--- config.mk ---
export PLATFORM = ihp-sg13g2
export DESIGN_NAME = jk_excite_driver
export DESIGN_NICKNAME = d
export VERILOG_FILES = /design/src/rtl/jk_excite_driver.sv
export SDC_FILE = /design/constraint.sdc
export NUM_CORES = 1
export LEC_CHECK = 0
export BUFFER_PORTS_ARGS = -buffer_cell sg13g2_buf_2
export CAP_MARGIN = 30
export CORE_AREA = 18 18 99 102
export CTS_BUF_LIST = sg13g2_buf_8
export DETAILED_ROUTE_END_ITERATION = 10
export DIE_AREA = 0 0 117 120
export GPL_TIMING_DRIVEN = 0
export MAX_ROUTING_LAYER = Metal4
export PLACE_DENSITY = 0.86
export SKIP_LAST_GASP = 1
export SLEW_MARGIN = 20
export SYNTH_ARGS = -nofsm -noshare
export SYNTH_HDL_FRONTEND = slang
export SYNTH_SLANG_ARGS = --single-unit
export TNS_END_PERCENT = 1
--- constraint.sdc ---
create_clock -name clk -period 1.4 [get_ports clk]
set_input_delay 0.28 -clock clk [delete_from_list [all_inputs] [get_ports clk]]
set_output_delay 0.28 -clock clk [all_outputs]
set_load 0.02 [all_outputs]
--- src/rtl/jk_excite_driver.sv ---
// jk_excite_driver
//   Drives a bank of WIDTH JK flip-flops toward a requested Q pattern. For one
//   cycle it computes the J/K excitation from the live Q feedback and the target.
//   It then checks the feedback and re-drives up to MAX_RETRY more times. Each
//   request ends with a one-cycle done or err pulse.
//
//   Build option: JK_TOGGLE_EN
//     defined   -> differing bits are driven J=1,K=1 (toggle)
//     undefined -> differing bits are driven J=target,K=~target (set/reset)
//
// Ports
//   clk        clock, all state on posedge
//   R          synchronous active-high reset, wins over accept
//   tgt_valid  requester has a target on tgt_data
//   tgt_data   target Q pattern
//   tgt_ready  driver idle, a target is accepted on this edge if tgt_valid
//   q_fb       Q feedback from the bank
//   J, K       registered excitation, all-zero except during DRIVE
//   busy       state != IDLE
//   done       one-cycle pulse: bank matched the target
//   err        one-cycle pulse: bank still mismatched after all retries

// Per-bit excitation. Matching bits hold (J=K=0).
module jk_excite_lane (
  input  logic q,
  input  logic t,
  output logic j,
  output logic k
);
  logic diff;
  assign diff = q ^ t;
`ifdef JK_TOGGLE_EN
  assign j = diff;
  assign k = diff;
`else
  assign j = diff & t;
  assign k = diff & ~t;
`endif
endmodule

module jk_excite_driver #(
  parameter int WIDTH     = 8,
  parameter int MAX_RETRY = 2
) (
  input  logic             clk,
  input  logic             R,
  input  logic             tgt_valid,
  input  logic [WIDTH-1:0] tgt_data,
  output logic             tgt_ready,
  input  logic [WIDTH-1:0] q_fb,
  output logic [WIDTH-1:0] J,
  output logic [WIDTH-1:0] K,
  output logic             busy,
  output logic             done,
  output logic             err
);

  localparam int RW = (MAX_RETRY < 1) ? 1 : $clog2(MAX_RETRY + 1);
  localparam logic [RW-1:0] RMAX = RW'(MAX_RETRY);

  typedef enum logic [1:0] {IDLE, DRIVE, CHECK} state_t;

  state_t           state;
  logic [WIDTH-1:0] tgt_q;
  logic [RW-1:0]    retry;
  logic [WIDTH-1:0] exc_tgt;
  logic [WIDTH-1:0] j_nxt;
  logic [WIDTH-1:0] k_nxt;
  logic             accept;

  assign tgt_ready = (state == IDLE);
  assign busy      = (state != IDLE);
  assign accept    = tgt_valid & tgt_ready;

  // On accept the target is not yet latched, so excite from tgt_data directly.
  // On a retry (from CHECK) use the latched copy.
  assign exc_tgt = (state == IDLE) ? tgt_data : tgt_q;

  for (genvar i = 0; i < WIDTH; i++) begin : g_lane
    jk_excite_lane u_lane (
      .q (q_fb[i]),
      .t (exc_tgt[i]),
      .j (j_nxt[i]),
      .k (k_nxt[i])
    );
  end

  always_ff @(posedge clk) begin
    if (R) begin
      state <= IDLE;
      tgt_q <= '0;
      retry <= '0;
      J     <= '0;
      K     <= '0;
      done  <= 1'b0;
      err   <= 1'b0;
    end else begin
      // Pulses last only the cycle after CHECK.
      done <= 1'b0;
      err  <= 1'b0;
      case (state)
        IDLE: begin
          if (accept) begin
            tgt_q <= tgt_data;
            retry <= '0;
            J     <= j_nxt;
            K     <= k_nxt;
            state <= DRIVE;
          end
        end
        DRIVE: begin
          // One cycle of excitation, then let the bank hold while we check.
          J     <= '0;
          K     <= '0;
          state <= CHECK;
        end
        CHECK: begin
          if (q_fb == tgt_q) begin
            done  <= 1'b1;
            state <= IDLE;
          end else if (retry < RMAX) begin
            retry <= retry + RW'(1);
            J     <= j_nxt;
            K     <= k_nxt;
            state <= DRIVE;
          end else begin
            err   <= 1'b1;
            state <= IDLE;
          end
        end
        default: begin
          J     <= '0;
          K     <= '0;
          state <= IDLE;
        end
      endcase
    end
  end

endmodule
==> reports/metrics.yaml <==
grt_start_max_net_pins: 9
die_h_um: 120
min_from: "tgt_data[0]"
drt_wl_total_mm: 7.41
timing_hold_violations_final: 0
synthTopCellsByArea: "dfrbpq_1 42%, nor2b_1 8.8%, nand2_1 7.5%"
cts_hold_buf: 0
track_usage_pct: 10.8
final_nets: 355
crit_slowest_cell: "nor4_2"
arrival_ns: 1.34
cts_buffers: 9
synth-compound-area-share_pct: 8.49
maxCapViolCount: 0
synth_ff_type: "dfrbpq_1"
synth.most_common_cell: "nand2_1"
n_antenna_cell: 0
netlist_instances: 237
cts.sinks: 30
synth-xor-area-share_pct: 3.74
cts_buffer_depth: 2
clk_transition_reported_paths_ns: 0.02
synth_mux_area_share_pct: 4.72
drive_gt1_share_pct: 17.6
setup_tns_ns: 0
drt-pass1-iter-count: 4
cp-end-kind: "register"
worst-r2r-cell-count: 7
ir_drop_v: 0.00563
grt_pass1_vias: 1961
initial_utilization_pct: 54.6
fin_util_pct: 69.4
grt_overflow: 0
rows: 21
reg2reg_to: "K[3]"
cp-start-kind: "register"
power_density_nw_per_um2: 508
worst_path_dominant_cell_family: "buffers and inverters"
finalSetupViolations: 0
die_w_um: 117
cts_tree: "done"
drv_fanout: 0
ys_ff_latch: 30
synthSimpleGateAreaFrac_pct: 34.4
taps: 0
cp.required_ns: 1.45
rr_startpoint: "tgt_q[4]"
core_um2: 6400
vias: 1933
min_period_ns: 1.30
finalCritPeriodShare_pct: 92.6
fin_skew_ns: 0.00244
postRouteAntennaNets: 0
synth_top_area_share_pct: 42.0
cts_max_level: 3
yosysTopAreaCell: "dfrbpq_1"
fin_cells: 336
io-pin-count: 39
port_buffers: 37
dp_hpwl_mm: 5.80
gp_congestion: 0.623
path_cells: "xor2_1 > nor4_2 > buf_4 > buf_8 > buf_1 > nand4_1 > nand3_1"
drtIter0Drc: 130
antenna_found_initial: 0
dp_cells: 322
post_drt_wl_per_cell_um: 22.1
max_slew_margin_pct: 88.5
crit_buf_inv: 3
areaGrowthSynthToFinish_pct: 27.1
cpPeakStageDelay_ns: 0.21
cp.depth: 7
clock_latency_ns: 0.17
power.leakage_nw: 149
synth_area_per_cell_um2: 14.8
fill_cells: 304
path_max_fanout: 8
status: "finished clean"
worst_pin_slew_ns: 0.288
drc: 0
hold_class: "input pin to register"
synth_area_um2: 3500
r2r_slack_ns: 0.10
place_area_um2: 4180
yosys_warnings: 1
min_path_cells: 3
finalMaxSlewViolations: 0
final_area_um2: 4450
root_buffer: "buf_8"
grt_first_pass_wirelength_mm: 11.7
hold_path_end: "tgt_q[0]"
vias_per_cell: 5.75
synth_comb_area_leader: "simple AND/OR/NAND/NOR gates"
crit_type: "register to register"
die_area_um2: 14000
clock.fmax_mhz: 772
synth.distinct_cells: 25
ys_seq_area_share_pct: 42.0
synth_common_cells: "36 x nand2_1, 34 x nor2b_1, 30 x dfrbpq_1"
==> power by group <==
group	total [W]	switching, W	internal (W)
Clock	0.000718	0.000243	0.000474
Sequential	0.00124	0.0000169	0.00122
Combinational	0.000302	0.000175	0.000128
==> worst max path at each step <==
| stage | startpoint | endpoint | slack [ns] |
|---|---|---|---|
| 5_1_grt | state[1] | K[2] | -0.002 |
| 3_5_place_dp | q_fb[4] | K[3] | -0.11 |
| 6_report | tgt_q[4] | K[3] | 0.10 |
| 4_1_cts | tgt_q[4] | K[3] | 0.03 |
| 3_3_place_gp | q_fb[5] | retry[0] | 0.005 |
| 2_1_floorplan | q_fb[6] | retry[0] | 0.23 |
==> layout make-up <==
class                           instances  area (um^2)  area share (%)
Clock buffer                            9          212            4.78
Inverter                               12         65.3            1.47
Tie cell                               30          218            4.90
Multi-Input combinational cell        177         1800            40.6
Sequential cell                        30         1470            33.1
Buffer                                 17          158            3.55
Clock inverter                          2         10.9           0.245
Timing Repair Buffer                   59          508            11.4
==> per-layer routing <==
layer	part of all wire (%)	routed length [um]	up-vias	GRT usage, %
Metal5	0	0	-	-
Metal4	8.5	629	0	0.174
Metal3	42	3100	90	11.0
Metal2	50	3680	831	21.1
Metal1	-	-	1012	-
==> what timing repair did <==
item                       in CTS  in global routing
setup buffers                   0                  3
setup endpoints to repair       8                 13
gates resized for setup         1                  5
==> worst register-to-register path: cells and delay by family, from the launching register on <==
| kind | cells | stage delay (ns) |
|---|---|---|
| XOR/XNOR | 1 | 0.12 |
| buffers and inverters | 3 | 0.43 |
| flip-flops | 1 | 0.19 |
| AND/OR/NAND/NOR | 3 | 0.43 |
==> cells by family (layout without fill, tap and decap cells) <==
logic type             count (synthesis)  count (layout)
AND/OR/NAND/NOR                      130             130
buffers and inverters                 29              99
flip-flops                            30              30
multiplexers                           9               9
XOR/XNOR                               9               9
other                                  1              30
AO/OA/AOI/OAI                         29              29
==> registers in the layout, indices dropped and copies added, names as in the netlist <==
name and count:
J 8, K 8, tgt_q 8, retry 2
state 2, done 1, err 1
==> placed cells by master (no fill, tap or decap), drive strengths merged <==
cell,instances
a22oi,16
nor3,11
nor2,2
o21ai,1
a21oi,11
nand2,36
inv,14
nand4,16
buf,85
mux2,9
nand3,16
xor2,9
tiehi,30
nor2b,35
and3,9
and2,1
a21o,1
dfrbpq,30
nand3b,1
nor4,2
nand2b,1
==> stage by stage <==
step | hold slack, ns | worst slack [ns] | total power, W
after floorplan | 0.289 | 0.229 | 0.00143
after global placement | 0.307 | 0.00466 | 0.00152
after detailed placement | 0.309 | -0.110 | 0.00154
after CTS | 0.281 | 0.0311 | 0.00227
after global routing | 0.283 | -0.00223 | 0.00234
final | 0.291 | 0.104 | 0.00226
(Power assumes the default switching activity.)
